<file path="config.mk">
export PLATFORM = ihp-sg13g2
export DESIGN_NAME = imm_extend_pipe
export DESIGN_NICKNAME = d
export VERILOG_FILES = /design/src/rtl/imm_ext_pkg.sv /design/src/rtl/imm_extend_core.sv /design/src/rtl/imm_extend_pipe.sv
export SDC_FILE = /design/constraint.sdc
export NUM_CORES = 1
export LEC_CHECK = 0
export ABC_AREA = 1
export BUFFER_PORTS_ARGS = -buffer_cell sg13g2_buf_2
export CORE_ASPECT_RATIO = 2
export CORE_MARGIN = 25
export CORE_UTILIZATION = 45
export DETAILED_ROUTE_END_ITERATION = 8
export GPL_ROUTABILITY_DRIVEN = 0
export HOLD_SLACK_MARGIN = 0.05
export MAX_ROUTING_LAYER = Metal4
export PLACE_DENSITY = 0.66
export RECOVER_POWER = 50
export SLEW_MARGIN = 20
export SYNTH_ARGS = -nofsm -noshare
export SYNTH_HDL_FRONTEND = slang
export SYNTH_SLANG_ARGS = --single-unit
</file>
<file path="constraint.sdc">
create_clock -name clk -period 1.6 [get_ports clk]
set_input_delay 0.08 -clock clk [delete_from_list [all_inputs] [get_ports clk]]
set_output_delay 0.08 -clock clk [all_outputs]
set_load 0.03 [all_outputs]
</file>
<file path="src/rtl/imm_ext_pkg.sv">
// Shared types and constants for the immediate-extension datapath.
package imm_ext_pkg;

    typedef enum logic [1:0] {
        IMM_SIGN   = 2'd0,
        IMM_ZERO   = 2'd1,
        IMM_UPPER  = 2'd2,
        IMM_BRANCH = 2'd3
    } imm_mode_t;

    localparam int BRANCH_SHIFT = 2;

endpackage

</file>
<file path="src/rtl/imm_extend_core.sv">
// Combinational immediate extender: maps (imm, mode) to an OUT_W-bit operand.
module imm_extend_core
    import imm_ext_pkg::*;
#(
    parameter int IN_W  = 16,
    parameter int OUT_W = 32
) (
    input  logic [IN_W-1:0]  imm,
    input  logic [1:0]       mode,
    output logic [OUT_W-1:0] data
);

    logic [OUT_W-1:0] sign_ext;
    logic [OUT_W-1:0] zero_ext;
    logic [OUT_W-1:0] upper_ext;

    // IN_W == OUT_W needs its own branch: a zero-width replication is illegal.
    generate
        if (IN_W < OUT_W) begin : g_pad
            assign sign_ext  = {{(OUT_W-IN_W){imm[IN_W-1]}}, imm};
            assign zero_ext  = {{(OUT_W-IN_W){1'b0}}, imm};
            assign upper_ext = {imm, {(OUT_W-IN_W){1'b0}}};
        end else begin : g_nopad
            assign sign_ext  = imm;
            assign zero_ext  = imm;
            assign upper_ext = imm;
        end
    endgenerate

    always_comb begin
        data = sign_ext;
        case (imm_mode_t'(mode))
            IMM_SIGN:   data = sign_ext;
            IMM_ZERO:   data = zero_ext;
            IMM_UPPER:  data = upper_ext;
            IMM_BRANCH: data = sign_ext << BRANCH_SHIFT;
            default:    data = sign_ext;
        endcase
    end

endmodule

</file>
<file path="src/rtl/imm_extend_pipe.sv">
// Immediate extender feeding a DEPTH-entry valid/ready FIFO toward the ALU operand mux.
// Optional IMM_EXTEND_BYPASS_EN: an empty FIFO forwards the extended input in the same cycle.
module imm_extend_pipe
    import imm_ext_pkg::*;
#(
    parameter int IN_W  = 16,
    parameter int OUT_W = 32,
    parameter int DEPTH = 2
) (
    input  logic                     clk,
    input  logic                     reset,
    input  logic                     in_valid,
    output logic                     in_ready,
    input  logic [IN_W-1:0]          in_imm,
    input  logic [1:0]               in_mode,
    output logic                     out_valid,
    input  logic                     out_ready,
    output logic [OUT_W-1:0]         out_data,
    output logic [1:0]               out_mode,
    output logic [$clog2(DEPTH):0]   count
);

    localparam int AW = $clog2(DEPTH);
    localparam int CW = AW + 1;

    logic [AW-1:0]    wr_ptr_reg, wr_ptr_next;
    logic [AW-1:0]    rd_ptr_reg, rd_ptr_next;
    logic [CW-1:0]    count_reg, count_next;

    logic [OUT_W-1:0] mem_data [DEPTH];
    logic [1:0]       mem_mode [DEPTH];

    logic [OUT_W-1:0] ext_data;
    logic             fifo_empty;
    logic             fifo_full;
    logic             push;
    logic             pop;

    imm_extend_core #(
        .IN_W  (IN_W),
        .OUT_W (OUT_W)
    ) u_core (
        .imm  (in_imm),
        .mode (in_mode),
        .data (ext_data)
    );

    assign fifo_empty = (count_reg == '0);
    assign fifo_full  = (count_reg == CW'(DEPTH));
    assign in_ready   = !fifo_full && !reset;
    assign pop        = !fifo_empty && out_ready;

`ifdef IMM_EXTEND_BYPASS_EN
    logic bypass;

    // The consumer takes the value directly, so the FIFO is never written.
    assign bypass    = fifo_empty && in_valid && out_ready && !reset;
    assign push      = in_valid && in_ready && !bypass;
    assign out_valid = !fifo_empty || bypass;
    assign out_data  = bypass ? ext_data : mem_data[rd_ptr_reg];
    assign out_mode  = bypass ? in_mode  : mem_mode[rd_ptr_reg];
`else
    assign push      = in_valid && in_ready;
    assign out_valid = !fifo_empty;
    assign out_data  = mem_data[rd_ptr_reg];
    assign out_mode  = mem_mode[rd_ptr_reg];
`endif

    assign count = count_reg;

    // DEPTH is a power of two, so pointer overflow is the modulo wrap.
    always_comb begin
        wr_ptr_next = wr_ptr_reg;
        rd_ptr_next = rd_ptr_reg;
        count_next  = count_reg;
        if (push) begin
            wr_ptr_next = wr_ptr_reg + AW'(1);
        end
        if (pop) begin
            rd_ptr_next = rd_ptr_reg + AW'(1);
        end
        case ({push, pop})
            2'b10:   count_next = count_reg + CW'(1);
            2'b01:   count_next = count_reg - CW'(1);
            default: count_next = count_reg;
        endcase
    end

    always_ff @(posedge clk) begin
        if (reset) begin
            wr_ptr_reg <= '0;
            rd_ptr_reg <= '0;
            count_reg  <= '0;
        end else begin
            wr_ptr_reg <= wr_ptr_next;
            rd_ptr_reg <= rd_ptr_next;
            count_reg  <= count_next;
        end
    end

    // Storage is deliberately left out of reset; only the pointers define validity.
    generate
        for (genvar gi = 0; gi < DEPTH; gi++) begin : g_entry
            always_ff @(posedge clk) begin
                if (push && (wr_ptr_reg == AW'(gi))) begin
                    mem_data[gi] <= ext_data;
                    mem_mode[gi] <= in_mode;
                end
            end
        end
    endgenerate

endmodule
</file>
==> results_dict.tcl, run 1 <==
set metrics [dict create \
    port_buffers 59 \
    ios 60 \
    clock-sinks 73 \
    worst-r2r-setup-slack_ns 0.19 \
    critPathCaptureType "output port" \
    dieArea_um2 29600 \
    whs_ns 0.0689 \
    path_max_fanout 8 \
    path_clk_slew_ns 0.03 \
    wl_per_cell_um 21.3 \
    ys_top_cells_by_area "dfrbpq_1 (55%), o21ai_1 (9.3%), nand2_1 (6.3%)" \
    rsz0062_at_grt "no" \
    cp.required_ns 1.52 \
    cts.path.max_buffers 2 \
    synthTopCellsByCount "dfrbpq_1 (73), o21ai_1 (66), inv_1 (56), nand2_1 (56)" \
    rows 44 \
    avgViaCountPerCell 5.12 \
    yosys.area.top_type "dfrbpq_1" \
    yosysWarnings 1 \
    power.leakage_nw 395 \
    setup_viol 0 \
    synth_seq_area_share 0.554 \
    yosysMostFrequentCell "dfrbpq_1" \
    drive_gt1_frac 0.101 \
    crit_end "out_data[31]" \
    syn_area_um2 6460 \
    largest_reg_flops 64 \
    nFillCells 780 \
    status "finished, violations left" \
    clk_latency_ns 0.30 \
    postCtsSetupBuffers 0 \
    grt_pass1_wl_um 19300 \
    htreeDepth 4 \
    slew_headroom 0.890 \
    grt.overflow.total 0 \
    tap_cells 0 \
    yosysTopAreaCellShare 0.554 \
    place_inst 548 \
    grt_pass1_vias 3067 \
    firstDrtPassIters 4 \
    irDropWorstVdd_mv 21.9 \
    min_path_type "in -> reg" \
    max_freq_mhz 698 \
    ys_ff_latch 73 \
    final_cells 577 \
    drt-total-wl_um 12300 \
    cts_made_buffers 17 \
    dp_hpwl_um 9980 \
    antennaDiodeCount 0 \
    violations "max-fanout violations" \
    avgSynthCellArea_um2 15.9 \
    fin_crit_ns 1.43 \
    die_y_um 219 \
    cts-root-buf "buf_8" \
    multi_input_area_um2 2270 \
    seqCellArea_um2 3580 \
    arrival_ns 1.35 \
    crit_type "reg -> out" \
    grt_max_degree 17 \
    timing.rr.end "mem_data[0][22]" \
    detail_route.iter0.violations 86 \
    start_util 0.462 \
    fin_nets 594 \
    r2r-start "count[0]" \
    fin_setup_tns_ns 0 \
    min_period_over_period 0.895 \
    syn_inst 405 \
    design_power_total_mw 6.76 \
    antenna_found_initial 0 \
    die_x_um 135 \
    worst_slew_pin_slew_ns 0.276 \
    drv_fanout 1 \
    ant_nets 0 \
    track_usage 0.0833 \
    skew_ns 0.00685 \
    hold_violations 0 \
    cts_tree "built" \
    drv_slew 0 \
    dr_total_vias 2953 \
    core-area_um2 14000 \
    rr_worst_depth 8 \
    synth_top_flop_cell "dfrbpq_1" \
    area_growth_pct 29.0 \
    start_kind "flop" \
    power_density_nw_per_um2 811 \
    dp_slack_ns 0.302 \
    drc_errors 0 \
    ys_types 19 \
    max_cap_viol_count 0 \
    final.setup.worst_slack_ns 0.167 \
]
[cell type report]
| class | instances | share of cell area |
|---|---|---|
| multi-input combinational | 248 | 0.273 |
| sequential | 73 | 0.429 |
| timing repair buffer | 102 | 0.103 |
| clock buffer | 17 | 0.0899 |
| tie | 73 | 0.0636 |
| clock inverter | 7 | 0.00457 |
| inverter | 57 | 0.0374 |
[critical path: stages (launching register included)]
cell and delay [ns]:
dfrbpq_1 0.28, buf_1 0.27, buf_1 0.22, nand2_1 0.08, o21ai_1 0.06, buf_2 0.15
[metrics by stage]
step	utilization	cell area [µm²]
6_report	0.597	8340
5_1_grt	0.597	8340
4_1_cts	0.600	8380
3_5_place_dp	0.538	7510
3_3_place_gp	0.538	7510
2_1_floorplan	-	6980
[cell usage in the layout, fill, tap and decap left out, types with 7 or more instances in the layout]
| cell type | instances |
|---|---|
| a21oi_1 | 39 |
| buf_2 | 40 |
| buf_16 | 16 |
| nand3_1 | 7 |
| dfrbpq_1 | 73 |
| tiehi | 73 |
| o21ai_1 | 66 |
| nor2_1 | 40 |
| buf_1 | 57 |
| inv_1 | 63 |
| nand2_1 | 56 |
| mux2_1 | 18 |
| a22oi_1 | 15 |
[worst min path at each step]
| stage | startpoint | endpoint | slack [ns] | depth (start not counted) |
|---|---|---|---|---|
| 6_report | in_imm[2] | mem_data[0][4] | 0.07 | 3 |
| 5_1_grt | in_imm[2] | mem_data[1][4] | 0.06 | 3 |
| 4_1_cts | in_imm[7] | mem_data[1][7] | 0.06 | 3 |
| 3_5_place_dp | reset | count[0] | 0.25 | 2 |
| 3_3_place_gp | reset | count[0] | 0.24 | 2 |
| 2_1_floorplan | reset | count[0] | 0.13 | 1 |
[kinds of logic (layout without fill, tap and decap cells)]
kind of cell	count (synthesis)	in the layout	synth area share
AND/OR/NAND/NOR	109	109	0.127
XOR/XNOR	1	1	0.00225
other	1	73	0.00112
flip-flops	73	73	0.554
multiplexers	18	18	0.0506
AO/OA/AOI/OAI	120	120	0.173
buffers and inverters	83	183	0.0930
[where the power goes]
| part | total (mW) | internal (mW) | switching, mW |
|---|---|---|---|
| sequential | 3.39 | 3.22 | 0.171 |
| combinational | 1.26 | 0.470 | 0.787 |
| clock | 2.10 | 1.51 | 0.598 |
[metal layers]
| metal | global-route usage | vias to the layer above | routed length (µm) |
|---|---|---|---|
| Metal5 | - | - | 0 |
| Metal4 | 0 | 0 | 183 |
| Metal3 | 0.0876 | 35 | 4960 |
| Metal2 | 0.161 | 1267 | 7120 |
| Metal1 | - | 1651 | - |
[what timing repair did]
item	CTS	global route
hold buffers	5	0
hold endpoints to repair	11	0
resized for setup	0	0
Note: power is estimated with default switching activity, not from simulation.
==> inputs of run 2 (changes only) <==
- BUFFER_PORTS_ARGS: -buffer_cell sg13g2_buf_2 -> not set
- DONT_BUFFER_PORTS: not set -> 1
- PLACE_DENSITY: 0.66 -> 0.61
==> run 2 against run 1 <==
The flow still finishes with violations (max-fanout violations). Clock-buffer cell count stayed put. Routed wire length grew 2.0%. Worst hold slack better by 0.011 ns. Final cell count is 6.2% lower. Global-route usage up 0.25 points.
==> results_dict.tcl, run 2 (synthesis results as in run 1) <==
set metrics [dict create \
    cts_made_buffers 17 \
    hold_violations 0 \
    avgViaCountPerCell 5.35 \
    core-area_um2 14000 \
    irDropWorstVdd_mv 6.59 \
    min_path_type "in -> reg" \
    min_period_over_period 0.875 \
    port_buffers 0 \
    seqCellArea_um2 3580 \
    firstDrtPassIters 4 \
    critPathCaptureType "output port" \
    dr_total_vias 2894 \
    clk_latency_ns 0.30 \
    power.leakage_nw 403 \
    final_cell_mix "dfrbpq_1 (73), tiehi (73), o21ai_1 (66)" \
    power_density_nw_per_um2 811 \
    wl_per_cell_um 23.1 \
    die_y_um 219 \
    dp_slack_ns 0.274 \
    metal3_usage 0.0951 \
    fin_area_um2 8200 \
    start_util 0.462 \
    setup_viol 0 \
    grt_max_degree 17 \
    grt_use_metal2 0.158 \
    crit_family "buffers and inverters" \
    clock-sinks 73 \
    grt_pass1_vias 3041 \
    fin_setup_tns_ns 0 \
    drive_gt1_frac 0.0425 \
    htreeDepth 4 \
    place_inst 493 \
    final_cells 541 \
    global_route.usage.metal4 0.00170 \
    cpMostUsedCell "buf_1" \
    start_kind "flop" \
    final.setup.worst_slack_ns 0.201 \
    arrival_ns 1.32 \
    dieArea_um2 29600 \
    drv_slew 0 \
    postCtsSetupBuffers 0 \
    drt-total-wl_um 12500 \
    grt_pass1_wl_um 19800 \
    path_max_fanout 8 \
    ios 60 \
    crit_type "reg -> out" \
    worst_slew_pin_slew_ns 0.408 \
    grt.overflow.total 0 \
    cts_tree "built" \
    skew_ns 0.00700 \
    antenna_found_initial 0 \
    ant_nets 0 \
    violations "max-fanout violations" \
    tap_cells 0 \
    slowest_stage "mux2_1" \
    cp.required_ns 1.52 \
    max_cap_viol_count 0 \
    drv_fanout 1 \
    area_growth_pct 27.0 \
    die_x_um 135 \
    largest_reg_flops 64 \
    antennaDiodeCount 0 \
    fin_crit_ns 1.40 \
    crit_buf_inv 2 \
    dp_hpwl_um 9820 \
    design_power_total_mw 6.66 \
    ctsResizeCount 0 \
    cts.path.max_buffers 2 \
    nFillCells 790 \
    cts-root-buf "buf_8" \
    critical-path-max-stage-delay_ns 0.30 \
    max_freq_mhz 715 \
    ctsHoldBuffers 24 \
    busiest_layer "Metal2" \
    crit_chain "buf_1 > buf_1 > mux2_1" \
    rsz0062_at_grt "no" \
    path_clk_slew_ns 0.03 \
    status "finished, violations left" \
    slew_headroom 0.837 \
    track_usage 0.0858 \
    fin_nets 558 \
    detail_route.iter0.violations 116 \
    multi_input_area_um2 2280 \
    rows 44 \
    drc_errors 0 \
    place_area_um2 7030 \
]
## run 2: changes by cell type in the layout (fill, tap and decap cells not counted), sizes merged
cell and change:
buf -55, dlygate4sd3 +19
## run 2: per-stage QoR
stage | hold WS [ns] | util
2_1_floorplan | 0.133 | -
3_3_place_gp | 0.139 | 0.503
3_5_place_dp | 0.140 | 0.504
4_1_cts | 0.0570 | 0.588
5_1_grt | 0.0901 | 0.587
6_report | 0.0803 | 0.587
## run 2: where the power goes
part	total [mW]	switching (mW)	internal, mW
combinational	1.13	0.757	0.378
sequential	3.39	0.171	3.22
clock	2.13	0.620	1.51
## run 2: layer usage
layer   wire [µm]  share of wire
Metal4        275          0.022
Metal5          0              0
Metal3       5350           0.43
Metal2       6890           0.55
## run 2: final timing paths
| kind | start | to | slack, ns | cells past startpoint |
|---|---|---|---|---|
| max | flop | out_data[9] | 0.20 | 3 |
| max reg2reg | count[1] | mem_data[1][20] | 0.23 | 7 |
| min reg2reg | rd_ptr_reg | flop | 0.28 | 1 |
| min | in_imm[15] | mem_data[1][16] | 0.08 | 4 |
## run 2: final cells by class
cell class,instances,share of cell area
timing repair buffer,66,0.0882
clock inverter,7,0.00464
clock buffer,17,0.0913
inverter,57,0.0380
sequential,73,0.436
multi-input combinational,248,0.277
tie,73,0.0646
## run 2: tightest hold or removal path: stages
cell     delay (ns)
nand2_1        0.03
o21ai_1        0.05
a22oi_1        0.10
a21oi_1        0.08
==> inputs of run 3 (changes only) <==
- CTS_BUF_LIST: not set -> sg13g2_buf_8
- PLACE_DENSITY: 0.61 -> 0.73
==> run 3 against run 2 <==
The flow still finishes with violations (max-fanout violations). Core utilization fell by 2.8 points. Cell area fell by 4.7%. Final cell count rose by 0.18%. Maximum frequency rose by 2.1%. Register-to-register slack improved by 0.06 ns. Routed wire length rose by 0.61%. Clock-buffer cell count did not move. Combinational power barely moved. Flip-flop and latch count did not move. Critical path type is now in -> reg.
==> results_dict.tcl, run 3 (synthesis results as in run 1) <==
set metrics [dict create \
    status "finished, violations left" \
    violations "max-fanout violations" \
    grt_pass1_wl_um 19000 \
    critPathCaptureType "flop" \
    wl_per_cell_um 23.2 \
    min_period_over_period 0.857 \
    fin_setup_tns_ns 0 \
    final_cell_mix "dfrbpq_1 (73), tiehi (73), o21ai_1 (66)" \
    port_buffers 0 \
    largest_reg_flops 64 \
    firstDrtPassIters 4 \
    rsz0062_at_grt "no" \
    drc_errors 0 \
    detail_route.iter0.violations 139 \
    rows 44 \
    final.setup.worst_slack_ns 0.229 \
    htreeDepth 4 \
    cts_tree "built" \
    antennaDiodeCount 0 \
    arrival_ns 1.47 \
    seqCellArea_um2 3580 \
    hold_violations 0 \
    grt_max_degree 17 \
    max_cap_viol_count 0 \
    drt-total-wl_um 12600 \
    dr_total_vias 2960 \
    busiest_layer "Metal2" \
    drv_slew 0 \
    grt_use_metal2 0.153 \
    power_density_nw_per_um2 744 \
    cp.required_ns 1.70 \
    path_clk_slew_ns 0.03 \
    track_usage 0.0828 \
    multi_input_area_um2 2270 \
    fin_nets 559 \
    dp_slack_ns 0.313 \
    avgViaCountPerCell 5.46 \
    area_growth_pct 21.0 \
    dp_hpwl_um 10000 \
    clk_latency_ns 0.23 \
    path_max_fanout 7 \
    postLayoutCoreUtil 0.559 \
    place_area_um2 7140 \
    grt_pass1_vias 2906 \
    nFillCells 799 \
    crit_type "in -> reg" \
    clock-sinks 73 \
    drive_gt1_frac 0.0461 \
    start_util 0.462 \
    ios 60 \
    core-area_um2 14000 \
    die_x_um 135 \
    drv_fanout 1 \
    design_power_total_mw 5.81 \
    slew_headroom 0.848 \
    worst_slew_pin_slew_ns 0.381 \
    cts-root-buf "buf_8" \
    grt.overflow.total 0 \
    min_path_type "in -> reg" \
    tap_cells 0 \
    max_freq_mhz 729 \
    cts_made_buffers 17 \
    start_kind "primary input" \
    metal3_usage 0.0917 \
    global_route.usage.metal4 0.000773 \
    fin_crit_ns 1.37 \
    fin_area_um2 7820 \
    cts.path.max_buffers 2 \
    skew_ns 0.00679 \
    power.leakage_nw 419 \
    die_y_um 219 \
    ant_nets 0 \
    setup_viol 0 \
    dieArea_um2 29600 \
    antenna_found_initial 0 \
    irDropWorstVdd_mv 10.8 \
]
-- run 3: cell types whose count changed in the layout (fill, tap and decap cells not counted), sizes merged --
cell,before,now
dlygate4sd3,24,16
buf,59,68
-- run 3: routing by layer --
layer | routed length, µm | part of all wire
Metal3 | 5380 | 0.43
Metal4 | 457 | 0.036
Metal5 | 0 | 0
Metal2 | 6760 | 0.54
-- run 3: report_power, final --
| group | internal (mW) | switching [mW] | total (mW) |
|---|---|---|---|
| Sequential | 3.22 | 0.180 | 3.40 |
| Clock | 0.785 | 0.486 | 1.27 |
| Combinational | 0.381 | 0.759 | 1.14 |
| Total | 4.39 | 1.43 | 5.81 |
-- run 3: repair_timing --
| item | in CTS | in global routing |
|---|---|---|
| setup buffers | 0 | 0 |
| hold buffers | 15 | 1 |
| gates resized for setup | 0 | 0 |
| endpoints found under the hold margin | 19 | 1 |
| setup endpoints to repair | 0 | 0 |
-- run 3: final cells by class --
type	count	share of cell area
Inverter	57	0.0399
Clock inverter	7	0.00487
Sequential cell	73	0.458
Timing Repair Buffer	67	0.0880
Multi-Input combinational cell	248	0.291
Clock buffer	17	0.0513
Tie cell	73	0.0678
-- run 3: through the flow --
stage          cells  hold WS [ns]
5_1_grt          542        0.0567
4_1_cts          541        0.0511
3_5_place_dp     502         0.140
2_1_floorplan    477         0.133
3_3_place_gp     501         0.138
6_report         542        0.0571
-- run 3: worst max-delay path, cell delays in order --
cell and delay (ns):
dlygate4sd3_1 0.42, inv_1 0.07, nand3_1 0.15, nor2b_1 0.25, buf_1 0.21, buf_2 0.14, nand3_1 0.08, o21ai_1 0.06
-- run 3: worst paths after layout --
check	start	to	slack [ns]	cells past startpoint
setup reg to reg	count[0]	mem_data[1][0]	0.29	8
setup / recovery	reset	mem_data[1][0]	0.23	8
hold reg to reg	rd_ptr_reg	flop	0.29	1
hold / removal	in_imm[7]	mem_data[1][9]	0.06	2
